--- config.mk ---
export PLATFORM = ihp-sg13g2
export DESIGN_NAME = i2cmb_cmd_sequencer
export DESIGN_NICKNAME = d
export VERILOG_FILES = /design/src/rtl/i2cmb_pkg.sv /design/src/rtl/wb_single_xfer.sv /design/src/rtl/i2cmb_cmd_sequencer.sv
export SDC_FILE = /design/constraint.sdc
export NUM_CORES = 1
export LEC_CHECK = 0
export ABC_AREA = 0
export BUFFER_PORTS_ARGS = -buffer_cell sg13g2_buf_4
export CORE_ASPECT_RATIO = 0.7
export CORE_UTILIZATION = 42
export CTS_CLUSTER_DIAMETER = 120
export CTS_CLUSTER_SIZE = 8
export DETAILED_ROUTE_END_ITERATION = 12
export HOLD_SLACK_MARGIN = 0.15
export PLACE_DENSITY_LB_ADDON = 0.3
export SYNTH_ARGS = -nofsm -noshare
export SYNTH_HDL_FRONTEND = slang
export SYNTH_HIERARCHICAL = 1
export SYNTH_SLANG_ARGS = --single-unit
--- constraint.sdc ---
create_clock -name clk -period 1.4 [get_ports clk]
set_input_delay 0.28 -clock clk [delete_from_list [all_inputs] [get_ports clk]]
set_output_delay 0.28 -clock clk [all_outputs]
set_load 0.01 [all_outputs]
--- src/rtl/i2cmb_pkg.sv ---
// Shared register map, command codes and status encodings for the iicmb command sequencer.
package i2cmb_pkg;

    typedef enum logic [1:0] {
        RegCsr  = 2'd0,
        RegDpr  = 2'd1,
        RegCmdr = 2'd2
    } reg_addr_e;

    typedef enum logic [2:0] {
        CmdWrite  = 3'b001,
        CmdRdAck  = 3'b010,
        CmdRdNack = 3'b011,
        CmdStart  = 3'b100,
        CmdStop   = 3'b101,
        CmdSetBus = 3'b110
    } cmd_code_e;

    typedef enum logic [1:0] {
        StatOk      = 2'b00,
        StatNack    = 2'b01,
        StatArbLost = 2'b10,
        StatErr     = 2'b11
    } status_e;

    localparam int unsigned CmdrDon = 7;
    localparam int unsigned CmdrNak = 6;
    localparam int unsigned CmdrAl  = 5;
    localparam int unsigned CmdrErr = 4;

    localparam logic [7:0] CsrEnable = 8'hC0;

    function automatic logic [7:0] cmdr_byte(input cmd_code_e code);
        return {5'b00000, code};
    endfunction

endpackage

--- src/rtl/wb_single_xfer.sv ---
// One classic Wishbone single read or write; holds cyc/stb with stable adr/we/dat until ack.
module wb_single_xfer #(
    parameter int unsigned WB_ADDR_WIDTH = 2,
    parameter int unsigned WB_DATA_WIDTH = 8
) (
    input  logic                     clk,
    input  logic                     rst,
    input  logic                     start,
    input  logic                     we,
    input  logic [WB_ADDR_WIDTH-1:0] adr,
    input  logic [WB_DATA_WIDTH-1:0] wdata,
    output logic                     busy,
    output logic                     done,
    output logic [WB_DATA_WIDTH-1:0] rdata,
    output logic                     cyc_o,
    output logic                     stb_o,
    output logic                     we_o,
    output logic [WB_ADDR_WIDTH-1:0] adr_o,
    output logic [WB_DATA_WIDTH-1:0] dat_o,
    input  logic [WB_DATA_WIDTH-1:0] dat_i,
    input  logic                     ack_i
);

    logic                     cyc_q;
    logic                     we_q;
    logic                     done_q;
    logic [WB_ADDR_WIDTH-1:0] adr_q;
    logic [WB_DATA_WIDTH-1:0] dat_q;
    logic [WB_DATA_WIDTH-1:0] rdata_q;

    always_ff @(posedge clk or negedge rst) begin
        if (!rst) begin
            cyc_q   <= 1'b0;
            we_q    <= 1'b0;
            done_q  <= 1'b0;
            adr_q   <= '0;
            dat_q   <= '0;
            rdata_q <= '0;
        end else begin
            done_q <= 1'b0;
            if (cyc_q) begin
                if (ack_i) begin
                    cyc_q  <= 1'b0;
                    done_q <= 1'b1;
                    if (!we_q) begin
                        rdata_q <= dat_i;
                    end
                end
            end else if (start) begin
                cyc_q <= 1'b1;
                we_q  <= we;
                adr_q <= adr;
                dat_q <= wdata;
            end
        end
    end

    assign cyc_o = cyc_q;
    assign stb_o = cyc_q;
    assign we_o  = we_q;
    assign adr_o = adr_q;
    assign dat_o = dat_q;
    assign busy  = cyc_q;
    assign done  = done_q;
    assign rdata = rdata_q;

endmodule

--- src/rtl/i2cmb_cmd_sequencer.sv ---
// Wishbone master that expands one I2C transaction request into the iicmb CSR/DPR/CMDR sequence.
module i2cmb_cmd_sequencer
    import i2cmb_pkg::*;
#(
    parameter int unsigned WB_ADDR_WIDTH = 2,
    parameter int unsigned WB_DATA_WIDTH = 8,
    parameter int unsigned IRQ_TIMEOUT   = 1_000_000
) (
    input  logic                     clk,
    input  logic                     rst,
    input  logic                     req_valid,
    output logic                     req_ready,
    input  logic [3:0]               req_bus,
    input  logic [6:0]               req_addr,
    input  logic                     req_rd,
    input  logic [7:0]               req_len,
    input  logic [7:0]               wdata,
    input  logic                     wdata_valid,
    output logic                     wdata_ready,
    output logic [7:0]               rdata,
    output logic                     rdata_valid,
    input  logic                     rdata_ready,
    output logic                     done,
    output logic [1:0]               status,
    output logic                     cyc_o,
    output logic                     stb_o,
    output logic                     we_o,
    output logic [WB_ADDR_WIDTH-1:0] adr_o,
    output logic [WB_DATA_WIDTH-1:0] dat_o,
    input  logic [WB_DATA_WIDTH-1:0] dat_i,
    input  logic                     ack_i,
    input  logic                     irq
);

    typedef enum logic [3:0] {
        StInit, StInitWait, StIdle, StDpr, StDprWait, StCmd, StCmdWait, StIrq,
        StStat, StStatWait, StRdDpr, StRdDprWait, StRdHold, StDone
    } state_e;

    typedef enum logic [2:0] {
        StepSetBus, StepStart, StepAddr, StepWr, StepRd, StepStop
    } step_e;

    localparam int unsigned TmoW = (IRQ_TIMEOUT > 1) ? $clog2(IRQ_TIMEOUT) : 1;
    localparam logic [TmoW-1:0] TmoLast = TmoW'(IRQ_TIMEOUT - 1);

    state_e            state_q, state_d;
    step_e             step_q, step_d;
    status_e           status_q, status_d;
    logic [3:0]        bus_q, bus_d;
    logic [6:0]        addr_q, addr_d;
    logic              rd_q, rd_d;
    logic [7:0]        count_q, count_d;
    logic [7:0]        rdata_q, rdata_d;
    logic [TmoW-1:0]   tmo_q, tmo_d;

    logic                     xfer_start;
    logic                     xfer_we;
    logic [WB_ADDR_WIDTH-1:0] xfer_adr;
    logic [WB_DATA_WIDTH-1:0] xfer_wdata;
    logic                     xfer_busy;
    logic                     xfer_done;
    logic [WB_DATA_WIDTH-1:0] xfer_rdata;

    logic       fault;
    logic       timeout_hit;
    logic [7:0] stat_byte;
    cmd_code_e  cmd;

    wb_single_xfer #(
        .WB_ADDR_WIDTH(WB_ADDR_WIDTH),
        .WB_DATA_WIDTH(WB_DATA_WIDTH)
    ) u_xfer (
        .clk   (clk),
        .rst   (rst),
        .start (xfer_start),
        .we    (xfer_we),
        .adr   (xfer_adr),
        .wdata (xfer_wdata),
        .busy  (xfer_busy),
        .done  (xfer_done),
        .rdata (xfer_rdata),
        .cyc_o (cyc_o),
        .stb_o (stb_o),
        .we_o  (we_o),
        .adr_o (adr_o),
        .dat_o (dat_o),
        .dat_i (dat_i),
        .ack_i (ack_i)
    );

    // A zero timeout lets the counter free-run without ever matching.
    assign timeout_hit = (IRQ_TIMEOUT != 0) && (tmo_q == TmoLast);
    assign stat_byte   = xfer_rdata[7:0];

    always_comb begin
        case (step_q)
            StepSetBus: cmd = CmdSetBus;
            StepStart:  cmd = CmdStart;
            StepRd:     cmd = (count_q == 8'd1) ? CmdRdNack : CmdRdAck;
            StepStop:   cmd = CmdStop;
            default:    cmd = CmdWrite;
        endcase
    end

    always_comb begin
        state_d     = state_q;
        step_d      = step_q;
        status_d    = status_q;
        bus_d       = bus_q;
        addr_d      = addr_q;
        rd_d        = rd_q;
        count_d     = count_q;
        rdata_d     = rdata_q;
        tmo_d       = tmo_q;
        xfer_start  = 1'b0;
        xfer_we     = 1'b1;
        xfer_adr    = WB_ADDR_WIDTH'(RegCsr);
        xfer_wdata  = '0;
        req_ready   = 1'b0;
        wdata_ready = 1'b0;
        rdata_valid = 1'b0;
        done        = 1'b0;
        fault       = 1'b0;

        unique case (state_q)
            StInit: begin
                xfer_wdata = WB_DATA_WIDTH'(CsrEnable);
                if (!xfer_busy) begin
                    xfer_start = 1'b1;
                    state_d    = StInitWait;
                end
            end
            StInitWait: if (xfer_done) state_d = StIdle;
            StIdle: begin
                req_ready = 1'b1;
                if (req_valid) begin
                    bus_d    = req_bus;
                    addr_d   = req_addr;
                    rd_d     = req_rd;
                    count_d  = req_len;
                    status_d = StatOk;
                    step_d   = StepSetBus;
                    state_d  = StDpr;
                end
            end
            StDpr: begin
                xfer_adr = WB_ADDR_WIDTH'(RegDpr);
                case (step_q)
                    StepSetBus: xfer_wdata = WB_DATA_WIDTH'({4'b0000, bus_q});
                    StepAddr:   xfer_wdata = WB_DATA_WIDTH'({addr_q, rd_q});
                    default:    xfer_wdata = WB_DATA_WIDTH'(wdata);
                endcase
                if (!xfer_busy && (step_q != StepWr || wdata_valid)) begin
                    xfer_start  = 1'b1;
                    wdata_ready = (step_q == StepWr);
                    state_d     = StDprWait;
                end
            end
            StDprWait: if (xfer_done) state_d = StCmd;
            StCmd: begin
                xfer_adr   = WB_ADDR_WIDTH'(RegCmdr);
                xfer_wdata = WB_DATA_WIDTH'(cmdr_byte(cmd));
                tmo_d      = '0;
                if (!xfer_busy) begin
                    xfer_start = 1'b1;
                    state_d    = StCmdWait;
                end
            end
            StCmdWait: if (xfer_done) state_d = StIrq;
            StIrq: begin
                if (irq) begin
                    state_d = StStat;
                end else if (timeout_hit) begin
                    fault = 1'b1;
                end else begin
                    tmo_d = tmo_q + 1'b1;
                end
            end
            StStat: begin
                xfer_we  = 1'b0;
                xfer_adr = WB_ADDR_WIDTH'(RegCmdr);
                if (!xfer_busy) begin
                    xfer_start = 1'b1;
                    state_d    = StStatWait;
                end
            end
            StStatWait: begin
                if (xfer_done) begin
                    if (stat_byte[CmdrAl]) begin
                        // Controller already released the bus, so no STOP.
                        status_d = StatArbLost;
                        state_d  = StDone;
                    end else if (stat_byte[CmdrErr] || !(stat_byte[CmdrNak] || stat_byte[CmdrDon])) begin
                        fault = 1'b1;
                    end else if (stat_byte[CmdrNak] && (step_q == StepAddr || step_q == StepWr)) begin
                        status_d = StatNack;
                        step_d   = StepStop;
                        state_d  = StCmd;
                    end else begin
                        case (step_q)
                            StepSetBus: begin
                                step_d  = StepStart;
                                state_d = StCmd;
                            end
                            StepStart: begin
                                step_d  = StepAddr;
                                state_d = StDpr;
                            end
                            StepAddr: begin
                                if (count_q == 8'd0) begin
                                    step_d  = StepStop;
                                    state_d = StCmd;
                                end else if (rd_q) begin
                                    step_d  = StepRd;
                                    state_d = StCmd;
                                end else begin
                                    step_d  = StepWr;
                                    state_d = StDpr;
                                end
                            end
                            StepWr: begin
                                count_d = count_q - 8'd1;
                                if (count_q == 8'd1) begin
                                    step_d  = StepStop;
                                    state_d = StCmd;
                                end else begin
                                    state_d = StDpr;
                                end
                            end
                            StepRd:  state_d = StRdDpr;
                            default: state_d = StDone;
                        endcase
                    end
                end
            end
            StRdDpr: begin
                xfer_we  = 1'b0;
                xfer_adr = WB_ADDR_WIDTH'(RegDpr);
                if (!xfer_busy) begin
                    xfer_start = 1'b1;
                    state_d    = StRdDprWait;
                end
            end
            StRdDprWait: begin
                if (xfer_done) begin
                    rdata_d = xfer_rdata[7:0];
                    state_d = StRdHold;
                end
            end
            StRdHold: begin
                rdata_valid = 1'b1;
                if (rdata_ready) begin
                    count_d = count_q - 8'd1;
                    state_d = StCmd;
                    if (count_q == 8'd1) step_d = StepStop;
                end
            end
            StDone: begin
                done    = 1'b1;
                state_d = StIdle;
            end
            default: state_d = StInit;
        endcase

        // One STOP attempt after a fault; a fault during STOP itself ends the transaction.
        if (fault) begin
            status_d = StatErr;
            if (step_q == StepStop) begin
                state_d = StDone;
            end else begin
                step_d  = StepStop;
                state_d = StCmd;
            end
        end
    end

    always_ff @(posedge clk or negedge rst) begin
        if (!rst) begin
            state_q  <= StInit;
            step_q   <= StepSetBus;
            status_q <= StatOk;
            bus_q    <= '0;
            addr_q   <= '0;
            rd_q     <= 1'b0;
            count_q  <= '0;
            rdata_q  <= '0;
            tmo_q    <= '0;
        end else begin
            state_q  <= state_d;
            step_q   <= step_d;
            status_q <= status_d;
            bus_q    <= bus_d;
            addr_q   <= addr_d;
            rd_q     <= rd_d;
            count_q  <= count_d;
            rdata_q  <= rdata_d;
            tmo_q    <= tmo_d;
        end
    end

    assign status = status_q;
    assign rdata  = rdata_q;

endmodule

# Word level (Yosys, flattened, before mapping)
# Cells that the tools add are included.
[word_totals]
elab_cells = 169
out_inout_bits = 27
inputBits = 43
regBits = 78
[op_classes]
n_reduce_logical = 26
bitwise = 2
n_eq_ne = 45
n_mux = 79
add_sub_neg = 2
[ops]
columns = ["operator", "count"]
rows = [
  ["$mux W4", 18],
  ["$mux W8", 7],
  ["$pmux W4 S14", 1],
  ["$pmux W8 S3", 2],
  ["$mux W3", 14],
  ["$mux W20", 2],
  ["$pmux W20 S2", 1],
  ["$eq A4 B4 Y1 const B", 6],
  ["$ne A3 B3 Y1 const B", 8],
  ["$pmux W3 S4", 2],
  ["$add A20 B1 Y20 const B", 1],
  ["$eq A20 B20 Y1 const B", 1],
  ["$pmux W4 S5", 1],
  ["$mux W1", 19],
  ["$ne A3 B2 Y1 const B", 6],
  ["$eq A4 B3 Y1 const B", 4],
  ["$ne A2 B2 Y1 const B", 8],
  ["$pmux W8 S2", 1],
  ["$reduce_and A14 Y1", 1],
  ["$mux W2", 6],
  ["$pmux W3 S3", 1],
  ["$eq A4 B2 Y1 const B", 2],
  ["$eq A8 B1 Y1 const B", 1],
  ["$logic_not A8 Y1", 1],
  ["other kinds (23)", 40],
]

# Logic depth before layout (Yosys ltp)
[logic_depth]
ltp_word = 10
mapped_depth = 10
mapped_depth_nobuf = 8

# By module
# The synthesis kept the hierarchy.
[modules_own_cells]
columns = ["module", "instances", "cells_each", "area_per_inst_um2"]
rows = [
  ["i2cmb_cmd_sequencer", 1, 444, 6598.5],
  ["wb_single_xfer", 1, 49, 1482.4],
]

# Least setup slack after synthesis
# OpenSTA, ideal clock, no wires.
[synth_path]
path_type = "register to register"
from = "register tmo_q[0]"
to = "register state_q[3]"
path_stages_with_launch = 10
t_arrival_ps = 1167
required_ps = 1278
setup_slack_ps = 111
path_cell_list = "dfrbpq_1 and3_1 buf_4 and2_1 buf_1 nand4_1 buf_2 o21ai_1 buf_2 mux2_1"
[synth_via]
elab_chain_len = 6
elab_cells_between_ends = 20
classes_between = "eq/ne (15); mux (4); reduce/logical (1)"
[synth_lines]
columns = ["item", "line_no", "rtl"]
rows = [
  ["from (decl)", "i2cmb_cmd_sequencer.sv:55", "logic [TmoW-1:0] tmo_q, tmo_d;"],
  ["from (signal assigned)", "i2cmb_cmd_sequencer.sv:298", "tmo_q <= tmo_d;"],
  ["$eq A20 B20 Y1 *", "i2cmb_cmd_sequencer.sv:93", "assign timeout_hit = (IRQ_TIMEOUT != 0) && (tmo_q == TmoLast);"],
  ["$mux W1 *", "i2cmb_cmd_sequencer.sv:174", "end else if (timeout_hit) begin"],
  ["$mux W1 *", "i2cmb_cmd_sequencer.sv:172", "if (irq) begin"],
  ["$pmux W1 S2 *", "i2cmb_cmd_sequencer.sv:126", "unique case (state_q)"],
  ["$ne A4 B3 Y1 (no line) (tied with other cells)", "n/a", ""],
  ["$reduce_and A14 Y1 (no line)", "n/a", ""],
  ["to (signal assigned)", "i2cmb_cmd_sequencer.sv:280", "state_q <= StInit;"],
  ["to (signal assigned)", "i2cmb_cmd_sequencer.sv:290", "state_q <= state_d;"],
  ["to (decl)", "i2cmb_cmd_sequencer.sv:47", "state_e state_q, state_d;"],
]
# Every way passes the cells marked *; elsewhere a longest branch is shown, timed or not.
# A chain may end at the register's enable or synchronous reset.

# Final worst setup path
[layout_path]
from = "register tmo_q[7]"
to = "register step_q[0]"
[layout_via]
elab_chain_len = 5
[layout_lines]
columns = ["item", "line_no", "rtl"]
rows = [
  ["$eq A20 B20 Y1", "i2cmb_cmd_sequencer.sv:93", ""],
  ["$mux W1", "i2cmb_cmd_sequencer.sv:174", ""],
  ["$mux W1", "i2cmb_cmd_sequencer.sv:172", ""],
  ["$pmux W1 S2", "i2cmb_cmd_sequencer.sv:126", ""],
  ["$mux W3", "i2cmb_cmd_sequencer.sv:267", "if (fault) begin"],
  ["named net step_d[0]", "i2cmb_cmd_sequencer.sv:48", "step_e step_q, step_d;"],
  ["to (signal assigned)", "i2cmb_cmd_sequencer.sv:281", "step_q <= StepSetBus;"],
  ["to (signal assigned)", "i2cmb_cmd_sequencer.sv:291", "step_q <= step_d;"],
  ["to (decl)", "i2cmb_cmd_sequencer.sv:48", ""],
]
# The timed path passes the listed nets, and every way through them passes these cells.

==> impl_metrics.env <==
export IMPL_peakVddDrop_uv=23200
export IMPL_crit_path_end_kind="register"
export IMPL_utilization=0.574
export IMPL_rr_worst_depth=8
export IMPL_firstDrtPassIters=5
export IMPL_die_w_um=201
export IMPL_highest_layer="Metal5"
export IMPL_power_leakage_nw=581
export IMPL_slew_limit_headroom=0.864
export IMPL_finalMaxSlewViolations=0
export IMPL_rsz0062_at_grt="yes"
export IMPL_post_dp_hpwl_mm=13.4
export IMPL_grt_max_degree=17
export IMPL_fill_cells=990
export IMPL_cts_root_buf="buf_8"
export IMPL_core_area_sq_um=18700
export IMPL_grt_use_total=0.0814
export IMPL_dieHeight_um=151
export IMPL_synth_comb_area_leader="simple AND/OR/NAND/NOR gates"
export IMPL_crit_required_ns=1.55
export IMPL_setup_viol=1
export IMPL_synth_compound_area_frac=0.118
export IMPL_worst_skew_pair_late_latency_ns=0.30
export IMPL_grt_pass1_vias=4316
export IMPL_nets=713
export IMPL_yosys_most_used_dff="dfrbpq_1"
export IMPL_drv_fanout=1
export IMPL_die_area_sq_um=30300
export IMPL_routed_wl_metal4_um=704
export IMPL_final_cell_mix="buf_1 (87), buf_4 (76), dfrbpq_1 (69)"
export IMPL_synth_cell_types=33
export IMPL_crit_type="register to register"
export IMPL_rows=30
export IMPL_cap_violations=0
export IMPL_pre_cts_slack_ns=0.00109
export IMPL_fin_ws_ns=-0.00667
export IMPL_io_buffers=69
export IMPL_crit_arrival_ns=1.55
export IMPL_critPathMaxFanout=7
export IMPL_syn_nets=536
export IMPL_hold_class="input pin to register"
export IMPL_clockBufferDepth=2
export IMPL_period_share=1.00
export IMPL_start_util=0.432
export IMPL_hold_violations=0
export IMPL_dpl_cell_area_sq_um=9350
export IMPL_grt_pass1_wl_mm=27.7
export IMPL_power_mw=9.63
export IMPL_drt_metal2_wl_mm=8.14
export IMPL_synth_xor_area_frac=0.0216
export IMPL_synth_mux_area_frac=0.0970
export IMPL_syn_area_per_cell_sq_um=16.4
export IMPL_via_per_inst=6.32
export IMPL_layout_commonest_cell="buf_1"
export IMPL_cts_tree="done"
export IMPL_drt_iter0_drc=340
export IMPL_violations="fanout limit, setup timing"
export IMPL_syn_inst=493
export IMPL_tightestPinTransition_ns=0.342
export IMPL_io_pin_count=70
export IMPL_min_period_ns=1.41
export IMPL_hold_depth=2
export IMPL_synth_warnings=4
export IMPL_synth_area_sq_um=8080
export IMPL_wl_metal3_mm=8.89
export IMPL_wl_per_cell_um=26.6
export IMPL_tap_cells=0
export IMPL_seq_area_frac_synth=0.473
export IMPL_ys_seq_elements=78
export IMPL_status="finished, violations left"
export IMPL_area_delta_synth_final_pct=33.0
export IMPL_antenna_found_initial=0
export IMPL_path_clk_slew_ns=0.03
export IMPL_drt_antenna_violating_nets=0
export IMPL_startpoint_type="register"
export IMPL_synth_simple_area_share=0.230
export IMPL_place_congestion=0.553
export IMPL_finClkSkew_ns=0.00951
export IMPL_power_density_nw_per_um2=896
export IMPL_final_area_sq_um=10800
export IMPL_drive_gt1_frac=0.219
export IMPL_diodes=0
export IMPL_fmax_ghz=0.711
export IMPL_wl_mm=17.8
export IMPL_numCtsBuffers=17
export IMPL_fin_setup_tns_ns=-0.00667
export IMPL_gr_total_overflow=0
export IMPL_cts_max_level=4
export IMPL_clock_sinks=78
export IMPL_drc=0
export IMPL_via_count=4234
## cells in the mapped netlist, types with 9 or more instances
master / instances / area (sq um)
and2_1: 14 / 127
o21ai_1: 51 / 463
xor2_1: 11 / 160
dfrbpq_1: 78 / 3820
nand4_1: 15 / 163
buf_2: 12 / 109
nand2_1: 26 / 189
a21oi_1: 28 / 254
mux2_1: 41 / 744
and3_1: 9 / 114
nor3_1: 16 / 145
nor2_1: 51 / 370
nand2b_1: 17 / 154
nor2b_1: 11 / 99.8
inv_1: 17 / 92.5
nand3_1: 13 / 118
a22oi_1: 12 / 130
buf_1: 20 / 145
## what timing repair did
item                                    in CTS  in global routing
hold buffers                                 1                 12
gates resized for setup                     18                 24
gates cloned                                 0                  0
endpoints found under the hold margin        1                 12
pin swaps                                    5                 19
endpoints found under the setup margin       7                 49
setup buffers                               10                 21
## state kept, by name, summed over array words and instances, names as in the netlist, 2 cells and up
name / count
addr_q: 7
bus_q: 4
count_q: 8
rdata: 8
state_q: 4
status: 2
step_q: 3
tmo_q: 20
u_xfer/adr_o: 2
u_xfer/dat_o: 8
u_xfer/rdata: 8
## cell families after synthesis
logic type	count (synthesis)
compound gates	99
simple gates	204
xor+xnor	12
buf+inv	57
mux	43
flops	78
## area by class of cell
class | instances | area [sq um] | share of cell area
clock buffer | 17 | 749 | 0.0697
clock inverter | 2 | 10.9 | 0.00101
inverter | 17 | 99.8 | 0.00928
multi-input combinational | 358 | 3850 | 0.358
sequential | 78 | 3840 | 0.357
timing repair buffer | 198 | 2200 | 0.205
## stage by stage
step,hold slack (ns),std cells
5_1_grt,0.151,670
2_1_floorplan,0.270,493
3_3_place_gp,0.288,607
4_1_cts,0.154,637
3_5_place_dp,0.293,607
6_report,0.177,670
## metal layers
layer | vias to the layer above | global-route usage
Metal5 | - | 0
Metal3 | 132 | 0.148
Metal2 | 1963 | 0.178
Metal1 | 2133 | -
Metal4 | 6 | 0.00332
## worst max-delay path, stage by stage, from the launching register on
cell and delay (ns):
dfrbpq_1 0.20, nor4_2 0.16, and3_1 0.15, nand4_1 0.14
buf_2 0.12, o21ai_1 0.13, buf_4 0.15, a21oi_1 0.06
a22oi_1 0.13
## final timing paths
| kind | start | endpoint | slack [ns] |
|---|---|---|---|
| worst min register to register | tmo_q[5]$_DFFE_PN0P_ | tmo_q[5]$_DFFE_PN0P_ | 0.31 |
| worst max-delay path | tmo_q[7]$_DFFE_PN0P_ | step_q[0]$_DFF_PN0_ | -0.007 |
| worst min-delay path | dat_i[3] | u_xfer/rdata[3]$_DFFE_PN0P_ | 0.18 |
| worst max register to register | tmo_q[7]$_DFFE_PN0P_ | step_q[0]$_DFF_PN0_ | -0.007 |
| min in group asynchronous | rst | u_xfer/dat_o[6]$_DFFE_PN0P_ | 0.19 |
| max in group asynchronous | rst | tmo_q[16]$_DFFE_PN0P_ | 0.76 |
## where the power goes
group	switching (mW)	internal [mW]	total, mW
combinational	1.55	1.47	3.02
clock	0.736	1.71	2.45
sequential	0.280	3.88	4.16
total	2.56	7.06	9.63
(Power assumes the default switching activity.)
